`src/rtl/pmic_pwm_pkg.sv`:
```
`default_nettype none
// ============================================================================
// Module   : pmic_pwm_pkg
// Brief    : Shared state encoding, default period and duty clamp helper
//            for the buck-stage PWM dead-time generator.
// Revision : 1.0
// ============================================================================
package pmic_pwm_pkg;

    localparam int unsigned c_PERIOD_DEF = 15;

    typedef logic [2:0] pwm_state_t;

    localparam pwm_state_t c_IDLE  = 3'd0;
    localparam pwm_state_t c_DT_LH = 3'd1;
    localparam pwm_state_t c_HS_ON = 3'd2;
    localparam pwm_state_t c_DT_HL = 3'd3;
    localparam pwm_state_t c_LS_ON = 3'd4;
    localparam pwm_state_t c_FAULT = 3'd5;

    // Requested on-time can never exceed one full period (PERIOD+1 clocks).
    function automatic logic [31:0] clamp_duty(input logic [31:0] duty,
                                               input logic [31:0] period);
        if (duty > period + 32'd1)
            return period + 32'd1;
        else
            return duty;
    endfunction

endpackage
`default_nettype wire

```
`src/rtl/deadtime_timer.sv`:
```
`default_nettype none
// ============================================================================
// Module   : deadtime_timer
// Brief    : Loadable down-counter for the gate dead time; a zero load value
//            is promoted to one so the gap can never vanish.
// Revision : 1.0
// ============================================================================
module deadtime_timer #(
    parameter int DT_W = 4
) (
    input  logic            clk,
    input  logic            reset,
    input  logic            load,
    input  logic [DT_W-1:0] load_val,
    output logic            expired
);

    logic [DT_W-1:0] r_cnt;
    logic [DT_W-1:0] w_load_val;

    assign w_load_val = (load_val == '0) ? DT_W'(1) : load_val;

    always_ff @(posedge clk or posedge reset) begin
        if (reset)
            r_cnt <= '0;
        else if (load)
            r_cnt <= w_load_val;
        else if (r_cnt != '0)
            r_cnt <= r_cnt - 1'b1;
    end

    // Expiry on the last dead cycle lets the FSM leave exactly on time.
    assign expired = (r_cnt == DT_W'(1));

endmodule
`default_nettype wire

```
`src/rtl/pwm_deadtime_gen.sv`:
```
`default_nettype none
// ============================================================================
// Module   : pwm_deadtime_gen
// Brief    : Duty compare against the period down-counter, complementary
//            gate drive with programmable dead time and latched OCP fault.
// Revision : 1.0
// ============================================================================
module pwm_deadtime_gen
    import pmic_pwm_pkg::*;
#(
    parameter int CNT_W  = 32,
    parameter int PERIOD = c_PERIOD_DEF,
    parameter int DUTY_W = 5,
    parameter int DT_W   = 4
) (
    input  logic              clk,
    input  logic              reset,
    input  logic [CNT_W-1:0]  count_in,
    input  logic              run,
    input  logic [DUTY_W-1:0] duty_in,
    input  logic [DT_W-1:0]   dt_cfg,
    input  logic              ocp,
    input  logic              fault_clr,
    output logic              gate_hs,
    output logic              gate_ls,
    output logic              fault,
    output logic [DUTY_W-1:0] duty_active,
    output logic              period_start
);

    pwm_state_t        r_state;
    pwm_state_t        w_state_nxt;
    logic              w_load_dt;
    logic              w_dt_expired;
    logic              w_raw_on;
    logic              w_cnt_zero;
    logic [CNT_W-1:0]  w_phase;
    logic [DUTY_W-1:0] w_duty_clamp;
    logic [DUTY_W-1:0] r_duty;
    logic              r_gate_hs;
    logic              r_gate_ls;
    logic              r_fault;
    logic              r_period_start;

    assign w_cnt_zero   = (count_in == '0);
    assign w_phase      = CNT_W'(PERIOD) - count_in;
    assign w_raw_on     = (w_phase < CNT_W'(r_duty));
    assign w_duty_clamp = DUTY_W'(clamp_duty(32'(duty_in), 32'(PERIOD)));

    deadtime_timer #(
        .DT_W (DT_W)
    ) u_deadtime_timer (
        .clk      (clk),
        .reset    (reset),
        .load     (w_load_dt),
        .load_val (dt_cfg),
        .expired  (w_dt_expired)
    );

    always_comb begin
        w_state_nxt = r_state;
        w_load_dt   = 1'b0;
        if (ocp) begin
            w_state_nxt = c_FAULT;
        end else if (r_state == c_FAULT) begin
            if (fault_clr && !run)
                w_state_nxt = c_IDLE;
        end else if (!run) begin
            w_state_nxt = c_IDLE;
        end else begin
            case (r_state)
                c_IDLE: begin
                    w_state_nxt = w_raw_on ? c_DT_LH : c_DT_HL;
                    w_load_dt   = 1'b1;
                end
                c_HS_ON: begin
                    if (!w_raw_on) begin
                        w_state_nxt = c_DT_HL;
                        w_load_dt   = 1'b1;
                    end
                end
                c_LS_ON: begin
                    if (w_raw_on) begin
                        w_state_nxt = c_DT_LH;
                        w_load_dt   = 1'b1;
                    end
                end
                // A raw edge inside a gap restarts the gap toward the new side.
                c_DT_LH: begin
                    if (!w_raw_on) begin
                        w_state_nxt = c_DT_HL;
                        w_load_dt   = 1'b1;
                    end else if (w_dt_expired) begin
                        w_state_nxt = c_HS_ON;
                    end
                end
                c_DT_HL: begin
                    if (w_raw_on) begin
                        w_state_nxt = c_DT_LH;
                        w_load_dt   = 1'b1;
                    end else if (w_dt_expired) begin
                        w_state_nxt = c_LS_ON;
                    end
                end
                default: w_state_nxt = c_IDLE;
            endcase
        end
    end

    // Gates follow the next-state decode so they match the state register
    // cycle for cycle while still coming straight from flops.
    always_ff @(posedge clk or posedge reset) begin
        if (reset) begin
            r_state        <= c_IDLE;
            r_gate_hs      <= 1'b0;
            r_gate_ls      <= 1'b0;
            r_fault        <= 1'b0;
            r_duty         <= '0;
            r_period_start <= 1'b0;
        end else begin
            r_state        <= w_state_nxt;
            r_gate_hs      <= (w_state_nxt == c_HS_ON);
            r_gate_ls      <= (w_state_nxt == c_LS_ON);
            r_fault        <= (w_state_nxt == c_FAULT);
            r_period_start <= w_cnt_zero;
            if (w_cnt_zero || (r_state == c_IDLE))
                r_duty <= w_duty_clamp;
        end
    end

    assign gate_hs      = r_gate_hs;
    assign gate_ls      = r_gate_ls;
    assign fault        = r_fault;
    assign duty_active  = r_duty;
    assign period_start = r_period_start;

endmodule
`default_nettype wire

```
`config.mk`:
```
export PLATFORM = ihp-sg13g2
export DESIGN_NAME = pwm_deadtime_gen
export DESIGN_NICKNAME = d
export VERILOG_FILES = /design/src/rtl/pmic_pwm_pkg.sv /design/src/rtl/deadtime_timer.sv /design/src/rtl/pwm_deadtime_gen.sv
export SDC_FILE = /design/constraint.sdc
export NUM_CORES = 1
export LEC_CHECK = 0
export BUFFER_PORTS_ARGS = -buffer_cell sg13g2_buf_4
export CORE_MARGIN = 20
export CORE_UTILIZATION = 40
export CTS_CLUSTER_SIZE = 5
export DETAILED_ROUTE_END_ITERATION = 10
export GPL_TIMING_DRIVEN = 0
export PLACE_DENSITY = 0.71
export SKIP_LAST_GASP = 1
export SYNTH_ARGS = -nofsm -noshare
export SYNTH_HDL_FRONTEND = slang
export SYNTH_HIERARCHICAL = 1
export SYNTH_SLANG_ARGS = --single-unit
```
`constraint.sdc`:
```
create_clock -name clk -period 1.6 [get_ports clk]
set_input_delay 0.32 -clock clk [delete_from_list [all_inputs] [get_ports clk]]
set_output_delay 0.32 -clock clk [all_outputs]
set_load 0.02 [all_outputs]
```
# ---- Word level (Yosys, flattened, before mapping)
# Index checks and enable logic that the tools add are counted.
dict set report totals {
  ff_bits 16
  input_bits 46
  out_inout_bits 9
  word_cells 52
}
dict set report classes {
  add_sub_neg 2
  n_lt_le_gt_ge 2
  n_eq_ne 9
  muxes 22
  n_reduce_logical 10
}
# operator n
set op_table {}
lappend op_table {{$logic_not A32 Y1} 1}
lappend op_table {{$lt A32 B5 Y1} 1}
lappend op_table {{$sub A4 B32 Y32 const A} 1}
lappend op_table {{$mux W3} 10}
lappend op_table {{$pmux W3 S5} 1}
lappend op_table {{$eq A3 B3 Y1 const B} 4}
lappend op_table {{$mux W4} 3}
lappend op_table {{$eq A3 B2 Y1 const B} 3}
lappend op_table {{$gt A5 B5 Y1 const B} 1}
lappend op_table {{$mux W1} 5}
lappend op_table {{$mux W5} 1}
lappend op_table {{$eq A4 B1 Y1 const B} 1}
lappend op_table {{$logic_not A4 Y1} 1}
lappend op_table {{$reduce_bool A4 Y1} 1}
lappend op_table {{$reduce_or A2 Y1} 2}
lappend op_table {{$sub A4 B1 Y4 const B} 1}
lappend op_table {{$eq A3 B1 Y1 const B} 1}
lappend op_table {{$logic_not A3 Y1} 1}
lappend op_table {{$pmux W1 S3} 1}
lappend op_table {{$mux W2} 1}
lappend op_table {{$reduce_bool A2 Y1} 1}
lappend op_table {{$logic_and A1 B1 Y1} 1}
lappend op_table {{$logic_not A1 Y1} 1}
lappend op_table {{$logic_or A1 B1 Y1} 1}

# ---- Logic depth before layout (Yosys ltp)
# Gate-level depths: netlist (run 1).
dict set report logic_depth {
  ltp_word 8
  mapped_depth 9
  mapped_depth_nobuf 9
}

# ---- Cells and area by module
# The synthesis (run 1) kept the hierarchy.
# mod n_inst cells_each area_per_inst_um2 seq_area_each_um2
set modules_own_cells {}
lappend modules_own_cells {pwm_deadtime_gen 1 115 1596.6 587.9}
lappend modules_own_cells {deadtime_timer 1 23 384.6 196.0}

# ---- Worst setup path after synthesis (run 1)
# OpenSTA, ideal clock, no wires.
dict set report synth_timing {
  kind {in2reg}
  start {input count_in[11]}
  end {register u_deadtime_timer.r_cnt[2]}
  setup_time_ns 0.122
  arrival_ns 1.398
  required_ns 1.478
  path_slack_ns 0.080
  stages 7
  n_path_buf 0
  path_cell_list {nor4_1 > and3_1 > nand4_1 > a221oi_1 > o21ai_1 > a21oi_1 > mux2_1}
}
dict set report synth_between {
  elab_chain_len 8
  elab_cells_between_ends 10
  cone_classes {1 x add/sub; 1 x order compare; 7 x mux; 1 x reduce/logical}
}
# item line
set synth_lines {}
lappend synth_lines {{from (decl)} pwm_deadtime_gen.sv:18} ;# input logic [CNT_W-1:0] count_in,
lappend synth_lines {{$sub A4 B32 Y32 *} pwm_deadtime_gen.sv:46} ;# assign w_phase = CNT_W'(PERIOD) - count_in;
lappend synth_lines {{$lt A32 B5 Y1 *} pwm_deadtime_gen.sv:47} ;# assign w_raw_on = (w_phase < CNT_W'(r_duty));
lappend synth_lines {{$mux W1 (on tied branches)} n/a}
lappend synth_lines {{$pmux W1 S3 *} pwm_deadtime_gen.sv:71} ;# case (r_state)
lappend synth_lines {{$mux W1 *} pwm_deadtime_gen.sv:68} ;# end else if (!run) begin
lappend synth_lines {{$mux W1 *} pwm_deadtime_gen.sv:65} ;# end else if (r_state == c_FAULT) begin
lappend synth_lines {{$mux W1 *} pwm_deadtime_gen.sv:63} ;# if (ocp) begin
lappend synth_lines {{net w_load_dt} pwm_deadtime_gen.sv:33} ;# logic w_load_dt;
lappend synth_lines {{$mux W4 or $reduce_bool A2 Y1 (tied branches)} n/a}
lappend synth_lines {{to (signal assigned)} deadtime_timer.sv:27} ;# r_cnt <= w_load_val;
lappend synth_lines {{to (signal assigned)} deadtime_timer.sv:29} ;# r_cnt <= r_cnt - 1'b1;
lappend synth_lines {{to (decl)} deadtime_timer.sv:18} ;# logic [DT_W-1:0] r_cnt;
# Mark *: on every way through the listed nets, which the timed path passes. The rest lies on a longest branch.
# A chain may end at the register's enable or synchronous reset.

# ---- Worst setup path in the final report (run 1)
dict set report layout_timing {
  start {input count_in[5]}
  end {register u_deadtime_timer.r_cnt[0]}
}
# Same word-level chain as after synthesis.

==> results of run 1 <==
[metrics by stage]
| step | utilization | setup TNS, ps | power [mW] |
|---|---|---|---|
| final | 0.660 | 0 | 1.29 |
| after floorplan | - | 0 | 0.911 |
| after global placement | 0.614 | -682 | 1.07 |
| after detailed placement | 0.620 | -799 | 1.09 |
| after CTS | 0.638 | 0 | 1.29 |
| after global routing | 0.660 | -86.9 | 1.35 |
[flip-flops by register name (all words and copies together), names as in the netlist]
| register | cells |
|---|---|
| period_start | 1 |
| u_deadtime_timer/r_cnt | 4 |
| fault | 1 |
| gate_ls | 1 |
| gate_hs | 1 |
| duty_active | 5 |
| r_state | 3 |
[cells by family (layout without fill, tap and decap cells)]
| logic type | after synthesis | count (layout) | synth area share |
|---|---|---|---|
| and+or+nand+nor | 76 | 76 | 0.377 |
| buffers and inverters | 12 | 81 | 0.0375 |
| muxes | 6 | 6 | 0.0549 |
| DFF | 16 | 16 | 0.396 |
| AOI/OAI and AO/OA | 28 | 28 | 0.135 |
[power by group through the flow]
stage	registers (mW)	logic, mW	clock network [mW]
finish	0.716	0.373	0.202
global route	0.726	0.407	0.222
CTS	0.717	0.368	0.209
detailed placement	0.722	0.367	0
global placement	0.719	0.353	0
floorplan	0.732	0.179	0
[how the worst max path moves through the flow]
stage | endpoint | slack [ps] | cells past startpoint
global route | u_deadtime_timer/r_cnt[2]$_DFFE_PP0P_ | -30 | 8
detailed placement | u_deadtime_timer/r_cnt[2]$_DFFE_PP0P_ | -200 | 8
global placement | u_deadtime_timer/r_cnt[2]$_DFFE_PP0P_ | -180 | 8
CTS | u_deadtime_timer/r_cnt[2]$_DFFE_PP0P_ | 70 | 8
floorplan | u_deadtime_timer/r_cnt[2]$_DFFE_PP0P_ | 80 | 7
finish | u_deadtime_timer/r_cnt[0]$_DFFE_PP0P_ | 50 | 11
[synth_stat cells]
| cell type | count |
|---|---|
| a221oi_1 | 1 |
| a22oi_1 | 4 |
| o21ai_1 | 17 |
| nor2b_2 | 1 |
| and4_1 | 1 |
| nand4_1 | 7 |
| or4_1 | 1 |
| inv_1 | 11 |
| nor4_2 | 2 |
| nor2b_1 | 3 |
| nand2_1 | 12 |
| and2_1 | 2 |
| nor4_1 | 8 |
| nand3_1 | 5 |
| nor3_1 | 9 |
| a21oi_1 | 6 |
| nand2b_1 | 11 |
| dfrbpq_1 | 16 |
| or3_1 | 1 |
| mux2_1 | 6 |
| buf_4 | 1 |
| nor2_2 | 2 |
| nor2_1 | 5 |
| or2_1 | 2 |
| and3_1 | 4 |
[layout make-up]
cell class / instances / area share
Buffer: 1 / 0.00488
Clock buffer: 5 / 0.0244
Inverter: 11 / 0.0201
Multi-Input combinational cell: 110 / 0.385
Sequential cell: 16 / 0.264
Timing Repair Buffer: 64 / 0.302
[routing by layer]
metal / vias up / GRT usage / routed length (um)
Metal5: - / 0 / 0
Metal4: 0 / 0 / 146
Metal2: 504 / 0.166 / 2990
Metal3: 28 / 0.0888 / 2020
Metal1: 664 / - / -
[timing repair]
action | 4_1_cts | 5_1_grt
setup buffers | 0 | 6
hold buffers | 0 | 0
gates resized for setup | 1 | 5
setup endpoints to repair | 1 | 4
pin swaps | 0 | 8
==> impl_metrics.json, run 1 <==
{
  "vias": 1196,
  "cts.sinks": 16,
  "design_area_sq_um": 2970,
  "coreArea_sq_um": 4500,
  "worst_slack_ps": 45.6,
  "whs_ps": 286,
  "p_switching_mw": 0.314,
  "seqPwrFrac": 0.554,
  "fp.dieW_um": 110,
  "hold_depth": 2,
  "drive_gt1_frac": 0.329,
  "nets": 255,
  "maxSlewHeadroom": 0.899,
  "dieArea_sq_um": 12200,
  "postSynthRegisterBits": 16,
  "vias_per_cell": 5.78,
  "diodes": 0,
  "cap_violations": 0,
  "finalWeightedCongestion": 0.551,
  "worst_pin_slew_ps": 253,
  "port_buffers": 54,
  "p_int_mw": 0.978,
  "synth_seq_area_share": 0.396,
  "drt_first_pass_iters": 4,
  "setup_viol": 0,
  "antenna_found_initial": 0,
  "syn_nets": 184,
  "grt.overflow.total": 0,
  "clk_latency_ps": 180,
  "path_max_fanout": 7,
  "outcome": "completed",
  "critical_path.startpoint_type": "input port",
  "drtIter0Drc": 65,
  "wl_per_cell_um": 24.9,
  "hold_end": "period_start$_DFF_PP0_",
  "finalClockSkew_ps": 3.74,
  "cp_slowest_stage_delay_ps": 240,
  "synth_top_area_frac": 0.396,
  "numCtsBuffers": 5,
  "drt-total-wl_um": 5160,
  "htreeDepth": 2,
  "synth_top_area_cell": "dfrbpq_1",
  "ir_drop_mv": 3.70,
  "final_cells": 207,
  "hold_viol": 0,
  "drc": 0,
  "grt_pass1_vias": 1261,
  "tapCellCount": 0,
  "p_leak_nw": 121,
  "fin_crit_ps": 1550,
  "synth.distinct_cells": 25,
  "io_pins": 55,
  "reg2reg_slack_ps": 180,
  "arrival_ps": 1620,
  "powerDensity_nw_per_um2": 435,
  "ff2ff_path_depth": 9,
  "yosys-top-cells-area": "dfrbpq_1 40%, o21ai_1 7.8%, mux2_1 5.5%",
  "track_usage": 0.0612,
  "place_area_sq_um": 2790,
  "ant_nets": 0,
  "hpwl_um": 4410,
  "cts_tree": "done",
  "rows": 17,
  "fin_crit_sh": 0.972,
  "reg2reg_to": "u_deadtime_timer/r_cnt[0]$_DFFE_PP0P_",
  "synth.avg_cell_area_sq_um": 14.4,
  "swShare": 0.243,
  "final_common_cell": "buf_4",
  "path_buf_inv": 2,
  "syn_inst": 138,
  "crit_required_ps": 1670,
  "multiInputGateArea_sq_um": 1140,
  "hold_path.class": "input port to flop",
  "crit_family": "simple AND/OR/NAND/NOR gates",
  "grt_pass1_wl_um": 8060,
  "path_clk_slew_ps": 40,
  "worstSetupEndpointType": "flop",
  "drv_slew": 0,
  "fillers": 221,
  "pre_cts_ws_ps": -201,
  "fmax_ghz": 0.643,
  "fanout_violations": 0,
  "syn2layout_area_growth_pct": 50.0,
  "final_cell_mix": "58 x buf_4, 17 x o21ai_1, 16 x dfrbpq_1",
  "root_buffer": "buf_4",
  "syn_area_sq_um": 1980,
  "ys_warn_count": 4,
  "critPathSlowestCell": "or4_1",
  "path_cells": "buf_16 > or4_1 > buf_1 > o21ai_1 > nand3_1 > a21oi_2 > nand2b_1 > o21ai_1 > a21oi_2 > nor3_1 > nand2b_1",
  "clockBufferDepth": 2,
  "cp-startpoint": "count_in[5]",
  "grt_max_degree": 9,
  "p_comb_frac": 0.289,
  "dp.cells": 196,
  "seqCellArea_sq_um": 784,
  "r2r_start": "duty_active[4]$_DFFE_PP0P_",
  "hold_start": "count_in[3]",
  "p_clk_frac": 0.157,
  "crit_type": "input port to flop",
  "start_util": 0.440,
  "dieHeight_um": 110
}
No activity file was read; power rests on OpenSTA's default activity.
==> run 2, diff against run 1 <==
SETUP_SLACK_MARGIN = 0.2   (was unset)
==> run 2 against run 1 <==
  * Global-route usage increased by 0.35 points
  * Die area unchanged
  * Sequential share of layout area decreased by 1.2 points
  * Non-clock buffer count increased by 2
  * Critical path type unchanged
==> impl_metrics.json, run 2 (synthesis results as in run 1) <==
{
  "root_buffer": "buf_4",
  "dieArea_sq_um": 12200,
  "crit_required_ps": 1670,
  "powerDensity_nw_per_um2": 421,
  "path_cells": "buf_16 > nor4_2 > and3_1 > nand4_1 > a221oi_1 > o21ai_1 > a21oi_2 > buf_1 > o21ai_1 > nand2b_1",
  "htreeDepth": 2,
  "numCtsBuffers": 5,
  "vias": 1245,
  "port_buffers": 54,
  "path_clk_slew_ps": 40,
  "fillers": 219,
  "fp.dieW_um": 110,
  "wl_per_cell_um": 26.1,
  "setup_viol": 0,
  "clockBufferDepth": 2,
  "drc": 0,
  "critPathSlowestCell": "a221oi_1",
  "nets": 257,
  "cts.sinks": 16,
  "grt.overflow.total": 0,
  "p_leak_nw": 113,
  "tapCellCount": 0,
  "crit_type": "input port to flop",
  "worstSetupEndpointType": "flop",
  "rows": 17,
  "arrival_ps": 1560,
  "worst_pin_slew_ps": 258,
  "path_buf_inv": 2,
  "clk_latency_ps": 180,
  "hold_path.class": "input port to flop",
  "hold_buffers": 0,
  "cp_slowest_stage_delay_ps": 220,
  "drive_gt1_frac": 0.349,
  "cts_tree": "done",
  "grt_max_degree": 9,
  "cap_violations": 0,
  "dieHeight_um": 110,
  "crit_family": "compound AO/OA/AOI/OAI gates",
  "path_max_fanout": 7,
  "finalWeightedCongestion": 0.537,
  "drv_slew": 0,
  "io_pins": 55,
  "rsz0062_at_grt": "true",
  "hpwl_um": 4450,
  "critical_path.startpoint_type": "input port",
  "final_cell_mix": "56 x buf_4, 17 x o21ai_1, 16 x dfrbpq_1",
  "track_usage": 0.0648,
  "antenna_found_initial": 0,
  "syn2layout_area_growth_pct": 57.2,
  "drt-total-wl_um": 5450,
  "fanout_violations": 0,
  "ir_drop_mv": 7.71,
  "drt_first_pass_iters": 4,
  "whs_ps": 283,
  "drtIter0Drc": 48,
  "ant_nets": 0,
  "maxSlewHeadroom": 0.897,
  "finalClockSkew_ps": 4.38,
  "fmax_ghz": 0.669,
  "hold_viol": 0,
  "largest_register_ffs": 5,
  "outcome": "completed",
  "start_util": 0.440,
  "fin_crit_sh": 0.935,
  "diodes": 0,
  "design_area_sq_um": 3120,
  "grt_pass1_wl_um": 8520,
  "coreArea_sq_um": 4500,
  "grt_pass1_vias": 1270,
  "path_common_cell": "o21ai_1",
  "final_common_cell": "buf_4",
  "fin_crit_ps": 1500,
  "place_area_sq_um": 2810,
  "vias_per_cell": 5.96
}
## run 2: changes by cell type in the layout (fill, tap and decap cells not counted), sizes merged
cell / previous run / this run
buf: 70 / 72
## run 2: routing by layer
layer	up-vias	share of wire	wire length, um	GRT usage
Metal1	668	-	-	-
Metal2	557	0.59	3230	0.181
Metal3	20	0.39	2100	0.0900
Metal4	0	0.022	118	0
Metal5	-	0	0	0
## run 2: final cells by class
cell class / instances / area, sq um / area share
Clock buffer: 5 / 72.6 / 0.0233
Inverter: 11 / 59.9 / 0.0192
Buffer: 1 / 14.5 / 0.00466
Multi-Input combinational cell: 110 / 1170 / 0.377
Sequential cell: 16 / 784 / 0.252
Timing Repair Buffer: 66 / 1010 / 0.324
## run 2: worst paths after layout
check | slack [ps] | cells past startpoint | endpoint | start
worst min register to register | 310 | 2 | duty_active[3]$_DFFE_PP0P_ | duty_active[3]$_DFFE_PP0P_
worst max register to register | 210 | 9 | u_deadtime_timer/r_cnt[0]$_DFFE_PP0P_ | duty_active[1]$_DFFE_PP0P_
max in group asynchronous | 940 | 3 | fault$_DFF_PP0_ | reset
min in group asynchronous | 420 | 2 | u_deadtime_timer/r_cnt[1]$_DFFE_PP0P_ | reset
worst max-delay path | 100 | 10 | u_deadtime_timer/r_cnt[0]$_DFFE_PP0P_ | count_in[22]
worst min-delay path | 280 | 2 | period_start$_DFF_PP0_ | count_in[3]
## run 2: where the power goes
| group | switching (mW) | total [mW] | internal (mW) |
|---|---|---|---|
| clock | 0.0884 | 0.203 | 0.114 |
| sequential | 0.0600 | 0.718 | 0.658 |
| combinational | 0.174 | 0.392 | 0.218 |
## run 2: through the flow
stage	total power, mW	util	setup slack, ps	TNS [ps]	std cells
2_1_floorplan	0.912	-	153	0	138
3_3_place_gp	1.07	0.618	-86.9	-280	192
3_5_place_dp	1.09	0.624	-117	-439	196
4_1_cts	1.31	0.681	152	0	208
5_1_grt	1.38	0.692	-1.27	-1.27	209
6_report	1.31	0.692	105	0	209
## run 2: worst register-to-register path, stage by stage, from the launching register on
cell and delay, ps:
dfrbpq_1 200, a22oi_1 150, nor4_1 80, nor4_1 260, nand2b_1 140, o21ai_1 70
a21oi_2 160, buf_1 120, o21ai_1 50, nand2b_1 40
## run 2: what timing repair did
action                                 in CTS  in global routing
setup endpoints to repair                   6                 11
gates resized for setup                    11                  5
setup buffers                               7                  1
pin swaps                                  10                  2
endpoints found under the hold margin       0                  0
